$ cat src/rtl/ps2_key_decoder.sv
// PS/2 set-2 scan-code decoder: tracks held levels of ten game keys
// and handshakes each byte with the keyboard receiver.
module ps2_key_decoder #(
  parameter int unsigned PREFIX_TIMEOUT = 1000000
) (
  input  logic       clock50,
  input  logic       resetn,
  input  logic       scan_ready,
  input  logic [7:0] scan_code,
  output logic       read,
  output logic [9:0] key_state,
  output logic       key_event,
  output logic [7:0] last_code
);

  typedef enum logic [1:0] {
    IDLE,
    ACK,
    WAIT_LOW
  } state_t;

  localparam logic [23:0] TMO = 24'(PREFIX_TIMEOUT);

  state_t      state;
  logic        ext;
  logic        brk;
  logic [23:0] timer;
  logic [23:0] timer_next;
  logic [9:0]  key_mask;
  logic [9:0]  keys_next;
  logic        accept;
  logic        is_e0;
  logic        is_f0;
  logic        pending;

  assign accept     = (state == IDLE) && scan_ready;
  assign is_e0      = (scan_code == 8'hE0);
  assign is_f0      = (scan_code == 8'hF0);
  assign pending    = ext || brk;
  assign timer_next = timer + 24'd1;

  // Only one bit can be hit; E0-prefixed and plain codes use separate tables.
  always_comb begin
    key_mask = '0;
    if (!ext) begin
      case (scan_code)
        8'h1D:   key_mask[0] = 1'b1;
        8'h1C:   key_mask[1] = 1'b1;
        8'h1B:   key_mask[2] = 1'b1;
        8'h23:   key_mask[3] = 1'b1;
        8'h29:   key_mask[8] = 1'b1;
        8'h14:   key_mask[9] = 1'b1;
        default: key_mask    = '0;
      endcase
    end else begin
      case (scan_code)
        8'h75:   key_mask[4] = 1'b1;
        8'h72:   key_mask[5] = 1'b1;
        8'h6B:   key_mask[6] = 1'b1;
        8'h74:   key_mask[7] = 1'b1;
        default: key_mask    = '0;
      endcase
    end
  end

  always_comb begin
    if (brk) begin
      keys_next = key_state & ~key_mask;
    end else begin
      keys_next = key_state | key_mask;
    end
  end

  always_ff @(posedge clock50 or negedge resetn) begin
    if (!resetn) begin
      state     <= IDLE;
      read      <= 1'b0;
      key_event <= 1'b0;
      key_state <= '0;
      last_code <= '0;
      ext       <= 1'b0;
      brk       <= 1'b0;
      timer     <= '0;
    end else begin
      read      <= 1'b0;
      key_event <= 1'b0;
      case (state)
        IDLE: begin
          if (scan_ready) begin
            last_code <= scan_code;
            timer     <= '0;
            read      <= 1'b1;
            state     <= ACK;
            if (is_e0) begin
              ext <= 1'b1;
            end else if (is_f0) begin
              brk <= 1'b1;
            end else begin
              key_state <= keys_next;
              key_event <= (keys_next != key_state);
              ext       <= 1'b0;
              brk       <= 1'b0;
            end
          end
        end
        ACK: begin
          state <= WAIT_LOW;
        end
        WAIT_LOW: begin
          if (!scan_ready) begin
            state <= IDLE;
          end
        end
        default: begin
          state <= IDLE;
        end
      endcase
      // A byte accepted this cycle wins over an expiring prefix.
      if (!accept && pending) begin
        if (timer_next == TMO) begin
          ext   <= 1'b0;
          brk   <= 1'b0;
          timer <= '0;
        end else begin
          timer <= timer_next;
        end
      end
    end
  end

endmodule
$ cat config.mk
export PLATFORM = asap7
export DESIGN_NAME = ps2_key_decoder
export DESIGN_NICKNAME = d
export VERILOG_FILES = /design/src/rtl/ps2_key_decoder.sv
export SDC_FILE = /design/constraint.sdc
export NUM_CORES = 1
export LEC_CHECK = 0
export ABC_AREA = 1
export BUFFER_PORTS_ARGS = -buffer_cell BUFx3_ASAP7_75t_R
export CAP_MARGIN = 20
export CORE_MARGIN = 1.2
export CORE_UTILIZATION = 55
export CORNER = TC
export DETAILED_ROUTE_END_ITERATION = 10
export GPL_ROUTABILITY_DRIVEN = 0
export PLACE_DENSITY = 0.86
export SYNTH_ARGS = -nofsm -noshare
export SYNTH_HDL_FRONTEND = slang
export SYNTH_SLANG_ARGS = --single-unit
export TNS_END_PERCENT = 5
$ cat constraint.sdc
# times in ps, capacitances in fF
create_clock -name clock50 -period 360 [get_ports clock50]
set_clock_uncertainty 5 [all_clocks]
set_input_delay 72 -clock clock50 [delete_from_list [all_inputs] [get_ports clock50]]
set_output_delay 72 -clock clock50 [all_outputs]
set_load 5 [all_outputs]
======== Yosys cells after proc, flatten, opt, wreduce, memory -nomap -nowiden ========
Index checks and enable logic that the tools add are counted.
storage, ports and cells
  logic and storage cells ................. 80
  output and inout port bits .............. 20
  memories kept ........................... 0
  RAM bits ................................ 0
  bits in read-only memories .............. 0
  bits of input ports ..................... 11
  flip-flop bits (word level) ............. 48
  latch bits .............................. 0
operators by class
  multiply operators ...................... 0
  shift operators ......................... 0
  divide/modulo/power cells ............... 0
  reductions and logical operators ........ 11
  $add $sub $neg .......................... 1
  mux-type cells .......................... 37
  order comparisons ....................... 0
  bitwise operators ....................... 5
  equal/unequal tests ..................... 18
operator list
  operator                                                                 number
  24-bit two-way mux                                                       4
  8-bit by 5-bit equality test with 1-bit output, second input constant    4
  8-bit by 7-bit equality test with 1-bit output, second input constant    4
  1-bit two-way mux                                                        28
  24-bit by 1-bit adder with 24-bit output, second input constant          1
  24-bit by 20-bit equality test with 1-bit output, second input constant  1
  10-bit two-way mux                                                       2
  8-bit by 6-bit equality test with 1-bit output, second input constant    2
  8-bit equality test, second input constant                               2
  10-bit AND                                                               1
  10-bit inequality test                                                   1
  10-bit inverter                                                          1
  10-bit OR                                                                1
  2-bit case mux with 3 select lines                                       1
  2-bit AND reduction                                                      3
  2-bit two-way mux                                                        2
  2-bit inequality test, second input constant                             2
  4-bit AND reduction                                                      1
  2-bit nonzero test                                                       2
  2-bit by 1-bit equality test with 1-bit output, second input constant    1
  2-bit equality test, second input constant                               1
  1-bit logical AND                                                        2
  2-bit zero test                                                          1
  1-bit inverter                                                           2
  other kinds (2)                                                          2

======== Depth between registers and ports, before layout ========
Gate-level depths: netlist of the first run.
  word-level depth ........................ 11
  mapped depth ............................ 12
  depth with buffers taken out ............ 12

======== Least setup slack after synthesis of the first run ========
No wires, ideal clock.
  path type ............................... reg-to-reg
  start point ............................. register timer[0]
  end point ............................... register ext
  library setup time ...................... 24.8 ps
  period minus slack after synthesis ...... 341.5 ps
  arrival time ............................ 311.7 ps
  data required time ...................... 330.2 ps
  cell stages (with the launch flop) ...... 13
  path buffers ............................ 0
  path slack .............................. 18.5 ps
  cell sequence ........................... DFFASRHQNx1 NOR2x2 NAND2x2 NOR2x2 NAND2x2 INVx2 NAND2x1 NAND2x1 NAND2x1 NOR2x1 NAND2x2 NOR2x2 AOI21x1
between the ends
  word-level cells in the longest chain between the ends .. 4
RTL lines
  element                                           RTL line  source
  from (decl)                                       27        logic [23:0] timer;
  from (signal assigned)                            125       timer <= timer_next;
  24-bit by 1-bit adder with 24-bit output          40        assign timer_next = timer + 24'd1;
  24-bit by 20-bit equality test with 1-bit output  120       if (timer_next == TMO) begin
  1-bit two-way mux                                 120
  1-bit two-way mux                                 119       if (!accept && pending) begin
  to (signal assigned)                              81        ext <= 1'b0;
  to (signal assigned)                              101       ext <= 1'b0;
  to (signal assigned)                              121       ext <= 1'b0;
  to (decl)                                         25        logic ext;
No other way between the ends.
A chain may end at the register's enable or synchronous reset.

======== Worst setup path in the final report of the first run ========
  start point ............................. register timer[3]
  end point ............................... register ext
The elaborated chain is that of the path after synthesis.

==> results of run 1 <==
==> critical path, cell delays in order (launching register included) <==
cell and delay, ps:
DFFASRHQNx1 72, NOR2x1 25, NAND2x2 35, NOR2x2 23, NAND2x2 26, OR2x2 26, NAND2x1 13, NAND2x1 17
NOR2x1 18, NAND2x2 32, NOR2x2 19, AOI21x1 15
==> logic make-up after synthesis <==
| kind of cell | synth area share [%] |
|---|---|
| flops | 35.91 |
| buf+inv | 6.590 |
| compound gates | 19.08 |
| simple gates | 36.12 |
| other cells | 0.08633 |
| xor+xnor | 2.216 |
==> area by class of cell <==
type,instances,area [um^2],share of cell area [%]
clock buffers,5,0.3645,0.6118
clock inverters,2,0.1458,0.2447
inverters,61,2.683,4.503
multi-input cells,281,29.38,49.31
flip-flops and latches,48,18.20,30.54
well taps,68,1.983,3.328
tie cells,48,2.100,3.524
repair buffers,54,4.724,7.930
==> flip-flops by register name, indices dropped and copies added (netlist names) <==
signal     flops
timer         24
read           1
state          2
last_code      8
brk            1
key_event      1
key_state     10
ext            1
==> timing repair <==
action | CTS | global route
hold endpoints to repair | 0 | 0
endpoints found under the setup margin | 2 | 9
pin swaps | 0 | 11
gates resized for setup | 0 | 5
setup buffers | 2 | 10
==> cell usage in the layout, fill, tap and decap left out <==
cell type,synthesis,routed
NAND3x2,1,1
INVx2,1,1
AOI21x1,20,20
BUFx2,9,5
TIEHIx1,1,48
OA21x2,4,4
NAND2x1,58,56
DFFASRHQNx1,48,48
INVx1,60,60
XNOR2x2,2,2
BUFx3,0,54
INVx3,0,2
OAI21x1,22,22
AO21x1,20,20
AND2x2,13,13
XOR2x2,5,5
NAND3x1,8,8
OR5x1,1,1
AND4x1,7,7
AND3x1,22,22
NAND2x2,4,6
OR2x2,3,3
NOR2x2,4,7
AO22x1,5,5
AOI221x1,1,1
AO32x1,3,3
NOR2x1,63,60
OAI22x1,5,5
NOR3x1,4,4
OR3x1,2,2
OA22x2,1,1
AOI211x1,3,3
==> through the flow <==
| stage | setup TNS [ps] | setup slack (ps) | area [um^2] | util [%] |
|---|---|---|---|---|
| floorplan | 0 | 18.47 | 52.72 | - |
| global placement | 0 | 11.90 | 57.72 | 66.16 |
| detailed placement | 0 | 3.047 | 57.72 | 66.16 |
| CTS | 0 | 2.723 | 58.41 | 66.95 |
| global route | -1.972 | -1.370 | 59.57 | 68.28 |
| finish | 0 | 10.29 | 59.57 | 68.28 |
==> path summary, 6_finish.rpt <==
| check | startpoint | to | slack [ps] | cells after the start |
|---|---|---|---|---|
| worst max register to register | timer[3] | ext | 10 | 11 |
| worst min-delay path | scan_ready | state[0] | 19 | 2 |
| worst max-delay path | timer[3] | ext | 10 | 11 |
| max in group asynchronous | resetn | timer[8] | 287 | 1 |
| worst min register to register | key_state[3] | key_state[3] | 57 | 1 |
| min in group asynchronous | resetn | timer[11] | 23 | 1 |
==> report_power, final <==
group / switching (W) / internal [W]
Combinational: 0.0000978 / 0.0000597
Sequential: 0.0000187 / 0.000134
Clock: 0.0000510 / 0.0000167
==> cells in the mapped netlist, types with 2 or more instances <==
cell type / n
DFFASRHQNx1: 48
AND3x1: 22
OR2x2: 3
NAND3x1: 8
NAND2x1: 58
AOI21x1: 20
AO32x1: 3
AO22x1: 5
NOR2x2: 4
AND4x1: 7
XNOR2x2: 2
INVx1: 60
AOI211x1: 3
OR3x1: 2
OAI21x1: 22
XOR2x2: 5
AO21x1: 20
NAND2x2: 4
NOR2x1: 63
OA21x2: 4
NOR3x1: 4
AND2x2: 13
BUFx2: 9
OAI22x1: 5
==> per-layer routing <==
layer  track usage (%)  share of wire [%]  vias up
M4               1.784                 10       33
M3               16.75                 51      216
M5               1.504                2.7        0
M6                   0                  0        0
M1                   -                  -     1436
M7                   0                  0        -
M2               18.26                 36     1951
==> flow_metrics.tcl, run 1 <==
set metrics [dict create \
    power.density_nw_per_um2 6354 \
    yosys-top-cells-area "DFFASRHQNx1 (36%), NOR2x1 (11%), NAND2x1 (10%), INVx1 (5.2%), OAI21x1 (5.1%)" \
    start_util_pct 58.07 \
    fp.dieH_um 12.00 \
    ys_async_sr_fraction_pct 100.0 \
    cap_viol_max_count 0 \
    fin_cells 567 \
    setup-violations-final 0 \
    die_x_um 12.00 \
    timing.hold.ws_ps 18.63 \
    leakagePower_nw 45.29 \
    dp.cells 548 \
    hold_violations 0 \
    grt_usage_pct 7.929 \
    ys.flop_type "DFFASRHQNx1" \
    root_buffer "BUFx2" \
    cts.sinks 48 \
    grt_max_degree 49 \
    seq_area_frac_synth_pct 35.91 \
    final_nets 510 \
    syn_inst 400 \
    antennaDiodeCount 0 \
    holdBufCountCts 0 \
    required_ps 394 \
    core-area_um2 87.25 \
    status "finished clean" \
    drtIter0Drc 114 \
    first_pass_iters 3 \
    drive_above_1_share_pct 20.84 \
    cts_tree "built" \
    n_fill_cell 432 \
    m4_length_um 95 \
    post-route-period-util_pct 97.14 \
    ir_drop_mv 2.810 \
    synth_seq_cells 48 \
    crit_fanout 8 \
    cts_max_level 2 \
    synth_top_cell_area_share_pct 35.91 \
    yosysWarningCount 1 \
    overflow 0 \
    grt_pass1_vias 3431 \
    rows 34 \
    min_period_ps 349.7 \
    ys_types 30 \
    wl_m3_um 472 \
    syn_to_final_growth_pct 17.58 \
    syn_area_um2 50.67 \
    tightest_slew_ps 148.8 \
    fmax_ghz 2.860 \
    grt_pass1_wl_mm 1.563 \
    viasPerCell 6.413 \
    slew_viol_final 0 \
    slew_headroom_pct 53.50 \
    cts-buffers-inserted 5 \
    p_total_w 0.0003785 \
    routed_wl_um 923 \
    clockBufferDepth 2 \
    synth.avg_cell_area_um2 0.1267 \
    die_area_um2 143.9 \
    drc_errors 0 \
    startpoint_type "flip-flop" \
    detail-route-antenna-nets 0 \
    crit_arrival_ps 384 \
    portBuffers 30 \
    wl_per_cell_um 1.628 \
    hold_class "input pin to flip-flop" \
    synth_top_area_cell "DFFASRHQNx1" \
    wl_m2_um 330 \
    hpwl_um 716 \
    io_pins 31 \
    worstSetupPathType "flip-flop to flip-flop" \
    clk-insertion-delay-late_ps 58 \
    clk_pin_slew_ps 45 \
    cp-end-kind "flip-flop" \
    num_vias 3636 \
]
No activity file was read; power rests on OpenSTA's default activity.
==> inputs of run 2 (changes only) <==
--- a/config.mk
+++ b/config.mk
@@ -5,7 +5,6 @@
 export SDC_FILE = /design/constraint.sdc
 export NUM_CORES = 1
 export LEC_CHECK = 0
-export ABC_AREA = 1
 export BUFFER_PORTS_ARGS = -buffer_cell BUFx3_ASAP7_75t_R
 export CAP_MARGIN = 20
 export CORE_MARGIN = 1.2
@@ -13,7 +12,7 @@
 export CORNER = TC
 export DETAILED_ROUTE_END_ITERATION = 10
 export GPL_ROUTABILITY_DRIVEN = 0
-export PLACE_DENSITY = 0.86
+export PLACE_DENSITY = 0.87
 export SYNTH_ARGS = -nofsm -noshare
 export SYNTH_HDL_FRONTEND = slang
 export SYNTH_SLANG_ARGS = --single-unit
==> run 2 against run 1 <==
Net effect: synthesized cell count shrank 24%; core utilization rose by 2.2 points; combinational power increased by 51%; setup slack worse by 18 ps; worst hold slack improved by 8.9 ps; via count is 12% lower; clock power is 12% higher; highest routed layer unchanged; critical path depth decreased by 3; flip-flop and latch count did not move; largest power group unchanged; the flow now finishes with violations (negative setup slack); non-clock buffer count is 9 higher; sequential share of layout area rose by 5.4 points.
==> flow_metrics.tcl, run 2 <==
set metrics [dict create \
    status "complete, but fails checks" \
    failed_checks "negative setup slack" \
    synth_compound_area_share_pct 14.33 \
    r2r_setup_slack_ps -8 \
    drtIter0Drc 73 \
    cts_max_level 2 \
    final_common_cell "BUFx3" \
    design_area_um2 50.62 \
    io_pins 31 \
    crit_fanout 6 \
    cp-end-kind "flip-flop" \
    core-area_um2 71.86 \
    die_area_um2 122.5 \
    synth.avg_cell_area_um2 0.1359 \
    portBuffers 30 \
    place_area_um2 49.54 \
    largest_reg_flops 24 \
    holdBufCountCts 0 \
    ys_async_sr_fraction_pct 100.0 \
    seq_area_frac_synth_pct 44.05 \
    die_x_um 11.07 \
    synth_simple_gate_area_share_pct 29.86 \
    overflow 0 \
    slew_viol_final 0 \
    detail-route-antenna-nets 0 \
    routed_wl_um 795 \
    clk_pin_slew_ps 40 \
    drc_errors 0 \
    hpwl_um 603 \
    num_vias 3204 \
    syn_area_um2 41.31 \
    setup_ws_ps -8.092 \
    worstSetupPathType "flip-flop to flip-flop" \
    clockBufferDepth 2 \
    ys.flop_type "DFFASRHQNx1" \
    clk-insertion-delay-late_ps 55 \
    crit_arrival_ps 416 \
    startpoint_type "flip-flop" \
    synth_fa_ha_area_share_pct 0 \
    synth_most_common_cell "DFFASRHQNx1" \
    min_period_ps 368.1 \
    hold_violations 0 \
    grt_max_degree 49 \
    syn_inst 304 \
    r2r-end "timer[14]" \
    start_util_pct 57.48 \
    post-route-period-util_pct 102.2 \
    hold_class "input pin to asynchronous set/reset pin" \
    r2r_cells 8 \
    leakagePower_nw 40.40 \
    drive_above_1_share_pct 28.78 \
    synth_top_cell_area_share_pct 44.05 \
    setup-violations-final 3 \
    synth_comb_area_leader "simple AND/OR/NAND/NOR gates" \
    cts_tree "built" \
    root_buffer "BUFx2" \
    power.density_nw_per_um2 9337 \
    rsz0062_at_grt "true" \
    tightest_slew_ps 147.2 \
    synth_seq_cells 48 \
    fp.dieH_um 11.07 \
    cap_viol_max_count 0 \
    fmax_ghz 2.717 \
    largestRegisters "timer (24), key_state (10), last_code (8)" \
    syn_to_final_growth_pct 22.56 \
    final_nets 420 \
    yosysWarningCount 1 \
    synth_xor_area_share_pct 5.083 \
    required_ps 408 \
    first_pass_iters 2 \
    crit_chain "OR4x1 -> OR3x2 -> BUFx3 -> OA31x2 -> OR3x1 -> OR5x2 -> AND2x2 -> AO32x1" \
    ir_drop_mv 2.697 \
    slew_headroom_pct 54.00 \
    antennaDiodeCount 0 \
    crit_slowest_cell "DFFASRHQNx1" \
    top_register "timer" \
    grt_pass1_wl_mm 1.326 \
    rows 31 \
    synth_top_area_cell "DFFASRHQNx1" \
    ys_types 31 \
    cts.sinks 48 \
    wl_per_cell_um 1.684 \
    fin_tns_setup_ps -9.648 \
    cpPeakStageDelay_ps 69 \
    grt_usage_pct 8.111 \
    r2r-start "timer[2]" \
    grt_pass1_vias 2942 \
    cts-buffers-inserted 5 \
    yosys-top-cells-area "DFFASRHQNx1 (44%), AND3x1 (6.4%), AO21x1 (5.7%), INVx1 (4.4%), AND2x2 (4.0%)" \
    layout_common_cells "BUFx3 (62), DFFASRHQNx1 (48), TIEHIx1 (48), INVx1 (42), AND3x1 (30)" \
    viasPerCell 6.788 \
    synthTopCellsByCount "DFFASRHQNx1 (48), INVx1 (42), AND3x1 (30), AO21x1 (27), AND2x2 (19)" \
]
==> run 2: where the power goes <==
group          internal (W)  leakage (nW)  total (W)  switching, W
sequential         0.000147          7.23   0.000159     0.0000122
combinational     0.0000958          32.5   0.000238      0.000142
clock             0.0000289         0.716  0.0000759     0.0000470
==> run 2: area by class of cell <==
class	count	area, um^2
clock buffers	8	0.6853
fillers	375	21.24
inverters	42	1.837
multi-input cells	201	20.43
flip-flops and latches	48	18.20
well taps	62	1.808
tie cells	48	2.100
repair buffers	63	5.570
==> run 2: metal layers <==
metal	vias to the layer above	GRT usage [%]	routed length, um
M7	-	0	0
M6	0	0	0
M5	0	1.692	18
M4	22	2.386	97
M3	239	17.96	424
M2	1742	17.21	254
M1	1201	-	-
==> run 2: repair_timing <==
action / 4_1_cts / 5_1_grt
endpoints found under the setup margin: 6 / 8
pin swaps: 6 / 3
gates resized for setup: 3 / 0
setup buffers: 3 / 0
==> run 2: logic make-up after synthesis <==
family	count (synthesis)
AOI/OAI and AO/OA	54
xor gates and xnor gates	13
buffers and inverters	54
DFF	48
other	1
and+or+nand+nor	134
==> run 2: through the flow <==
step / hold slack, ps / utilization [%] / setup WS (ps) / instances / power (W)
2_1_floorplan: 45.84 / - / -13.74 / 351 / 0.0003412
3_3_place_gp: 62.09 / 68.94 / 4.252 / 461 / 0.0003966
3_5_place_dp: 64.25 / 68.94 / -5.733 / 461 / 0.0003992
4_1_cts: 28.85 / 70.44 / -5.346 / 472 / 0.0004733
5_1_grt: 25.99 / 70.44 / -14.32 / 472 / 0.0004882
6_report: 27.53 / 70.44 / -8.092 / 472 / 0.0004727
==> run 2: how the worst max path moves through the flow <==
stage	startpoint	depth (start not counted)	to
after floorplan	timer[1]	7	timer[14]
after global placement	timer[6]	8	timer[6]
after detailed placement	timer[6]	8	timer[6]
after CTS	timer[2]	8	timer[14]
after global routing	timer[2]	8	timer[14]
final	timer[2]	8	timer[14]
==> run 2: worst max-delay path: cells and delay by family, from the launching register on <==
kind / cells / cell delay, ps
flops: 1 / 69
compound gates: 2 / 54
simple gates: 5 / 213
buf+inv: 1 / 23
==> inputs of run 3 (changes only) <==
--- a/config.mk
+++ b/config.mk
@@ -12,6 +12,7 @@
 export CORNER = TC
 export DETAILED_ROUTE_END_ITERATION = 10
 export GPL_ROUTABILITY_DRIVEN = 0
+export MAX_ROUTING_LAYER = M5
 export PLACE_DENSITY = 0.87
 export SYNTH_ARGS = -nofsm -noshare
 export SYNTH_HDL_FRONTEND = slang
==> run 3 against run 2 <==
Net effect: flip-flop and latch count unchanged; clock power barely moved; critical endpoint unchanged; largest cell class unchanged; cell count grew 0.21%; worst hold slack worse by 0.96 ps; critical path type unchanged; the flow still finishes with violations (negative setup slack); fmax grew 0.58%; combinational power hardly changed; critical path depth down 1; die area is the same; power grew 0.34%; core utilization grew 0.12 points; first-iteration DRC count is 56% lower.
==> flow_metrics.tcl, run 3 (synthesis gave the netlist of run 2 again) <==
set metrics [dict create \
    die_x_um 11.07 \
    portBuffers 30 \
    routed_wl_um 785 \
    r2r_cells 7 \
    critical_path.startpoint "timer[2]" \
    swShare_pct 42.67 \
    antennaDiodeCount 0 \
    slew_headroom_pct 54.38 \
    viasPerCell 6.662 \
    cts.sinks 48 \
    power.density_nw_per_um2 9353 \
    fp.dieH_um 11.07 \
    clk_pin_slew_ps 42 \
    grt_pass1_vias 2969 \
    setup_ws_ps -5.978 \
    status "complete, but fails checks" \
    root_buffer "BUFx2" \
    post-route-period-util_pct 101.7 \
    num_vias 3151 \
    fin_tns_setup_ps -11.66 \
    cp-end-kind "flip-flop" \
    layout_common_cells "BUFx3 (63), DFFASRHQNx1 (48), TIEHIx1 (48), INVx1 (42), AND3x1 (30)" \
    slew_viol_final 0 \
    clockBufferDepth 2 \
    holdBufCountCts 0 \
    rsz0062_at_grt "true" \
    crit_path_end "timer[14]" \
    tightest_slew_ps 146.0 \
    fin_cells 473 \
    crit_arrival_ps 415 \
    seqCellArea_um2 18.20 \
    power_frac_seq_pct 33.7 \
    fmax_ghz 2.732 \
    r2r-end "timer[14]" \
    core-area_um2 71.86 \
    failed_checks "negative setup slack" \
    switching_power_w 0.0002024 \
    top_register "timer" \
    startpoint_type "flip-flop" \
    r2r-start "timer[2]" \
    r2r_setup_slack_ps -6 \
    cts-buffers-inserted 5 \
    cts_tree "built" \
    hold_class "input pin to asynchronous set/reset pin" \
    multi_input_area_um2 20.43 \
    grt_usage_pct 10.49 \
    first_pass_iters 4 \
    p_clk_share_pct 15.9 \
    timing.hold.ws_ps 26.57 \
    grt_max_degree 49 \
    start_util_pct 57.48 \
    drtIter0Drc 32 \
    dp_slack_ps -3.174 \
    largest_reg_flops 24 \
    overflow 0 \
    dp.cells 459 \
    clk-insertion-delay-late_ps 56 \
    wl_per_cell_um 1.660 \
    drc_errors 0 \
    cap_viol_max_count 0 \
    cts_max_level 2 \
    n_fill_cell 370 \
    ir_drop_mv 3.184 \
    min_period_ps 366.0 \
    die_area_um2 122.5 \
    final_common_cell "BUFx3" \
    combPwrFrac_pct 50.4 \
    grt_pass1_wl_mm 1.294 \
    final_nets 421 \
    hold_violations 0 \
    required_ps 409 \
    setup-violations-final 2 \
    worstSetupPathType "flip-flop to flip-flop" \
    largestRegisters "timer (24), key_state (10), last_code (8)" \
    intPower_w 0.0002718 \
    drive_above_1_share_pct 28.95 \
    hpwl_um 601.3 \
    rows 31 \
    leakagePower_nw 40.66 \
    io_pins 31 \
    syn_to_final_growth_pct 22.77 \
    detail-route-antenna-nets 0 \
    crit_fanout 6 \
]
==> run 3: cell types whose count changed in the layout (fill, tap and decap cells not counted) <==
cell | before | now
BUFx3 | 62 | 63
==> run 3: what timing repair did <==
action,4_1_cts,5_1_grt
resized for setup,2,1
pin swaps,10,5
setup buffers,5,1
setup endpoints to repair,6,9
==> run 3: worst max-delay path, stage by stage, from the launching register on <==
cell,delay (ps)
DFFASRHQNx1,70
OR4x1,48
OR3x2,46
OR4x1,45
AO21x1,25
OR5x2,69
AND2x2,28
AO32x1,29
==> run 3: area by class of cell <==
cell class	count	area share (%)
tie	48	4.140
sequential	48	35.88
multi-input combinational	201	40.28
tap	62	3.565
timing repair buffer	64	11.16
inverter	42	3.623
clock buffer	8	1.351
==> run 3: how the worst min path moves through the flow <==
stage | end | slack (ps) | cells past startpoint | from
6_report | timer[15] | 27 | 1 | resetn
4_1_cts | timer[23] | 27 | 1 | resetn
5_1_grt | timer[23] | 27 | 1 | resetn
3_3_place_gp | state[1] | 62 | 1 | state[1]
2_1_floorplan | brk | 46 | 0 | resetn
3_5_place_dp | state[1] | 65 | 1 | state[1]
==> run 3: per-layer routing <==
metal	track usage, %	up-vias	routed length [um]
M1	-	1203	-
M2	17.82	1719	262
M3	17.76	210	428
M4	1.830	19	80
M5	1.523	0	13
M6	-	0	0
M7	-	-	0
==> run 3: through the flow <==
| stage | power (W) | instance area, um^2 | util (%) |
|---|---|---|---|
| 2_1_floorplan | 0.0003412 | 43.36 | - |
| 5_1_grt | 0.0004909 | 50.71 | 70.56 |
| 3_5_place_dp | 0.0003997 | 49.37 | 68.70 |
| 4_1_cts | 0.0004737 | 50.61 | 70.42 |
| 6_report | 0.0004743 | 50.71 | 70.56 |
| 3_3_place_gp | 0.0003950 | 49.37 | 68.70 |
==> run 3: power by group through the flow <==
| stage | logic (W) | registers (W) | clock network (W) |
|---|---|---|---|
| final | 0.000239 | 0.000160 | 0.0000756 |
| after floorplan | 0.000176 | 0.000165 | 0 |
| after global placement | 0.000232 | 0.000163 | 0 |
| after CTS | 0.000237 | 0.000160 | 0.0000766 |
| after global routing | 0.000249 | 0.000161 | 0.0000808 |
| after detailed placement | 0.000235 | 0.000164 | 0 |
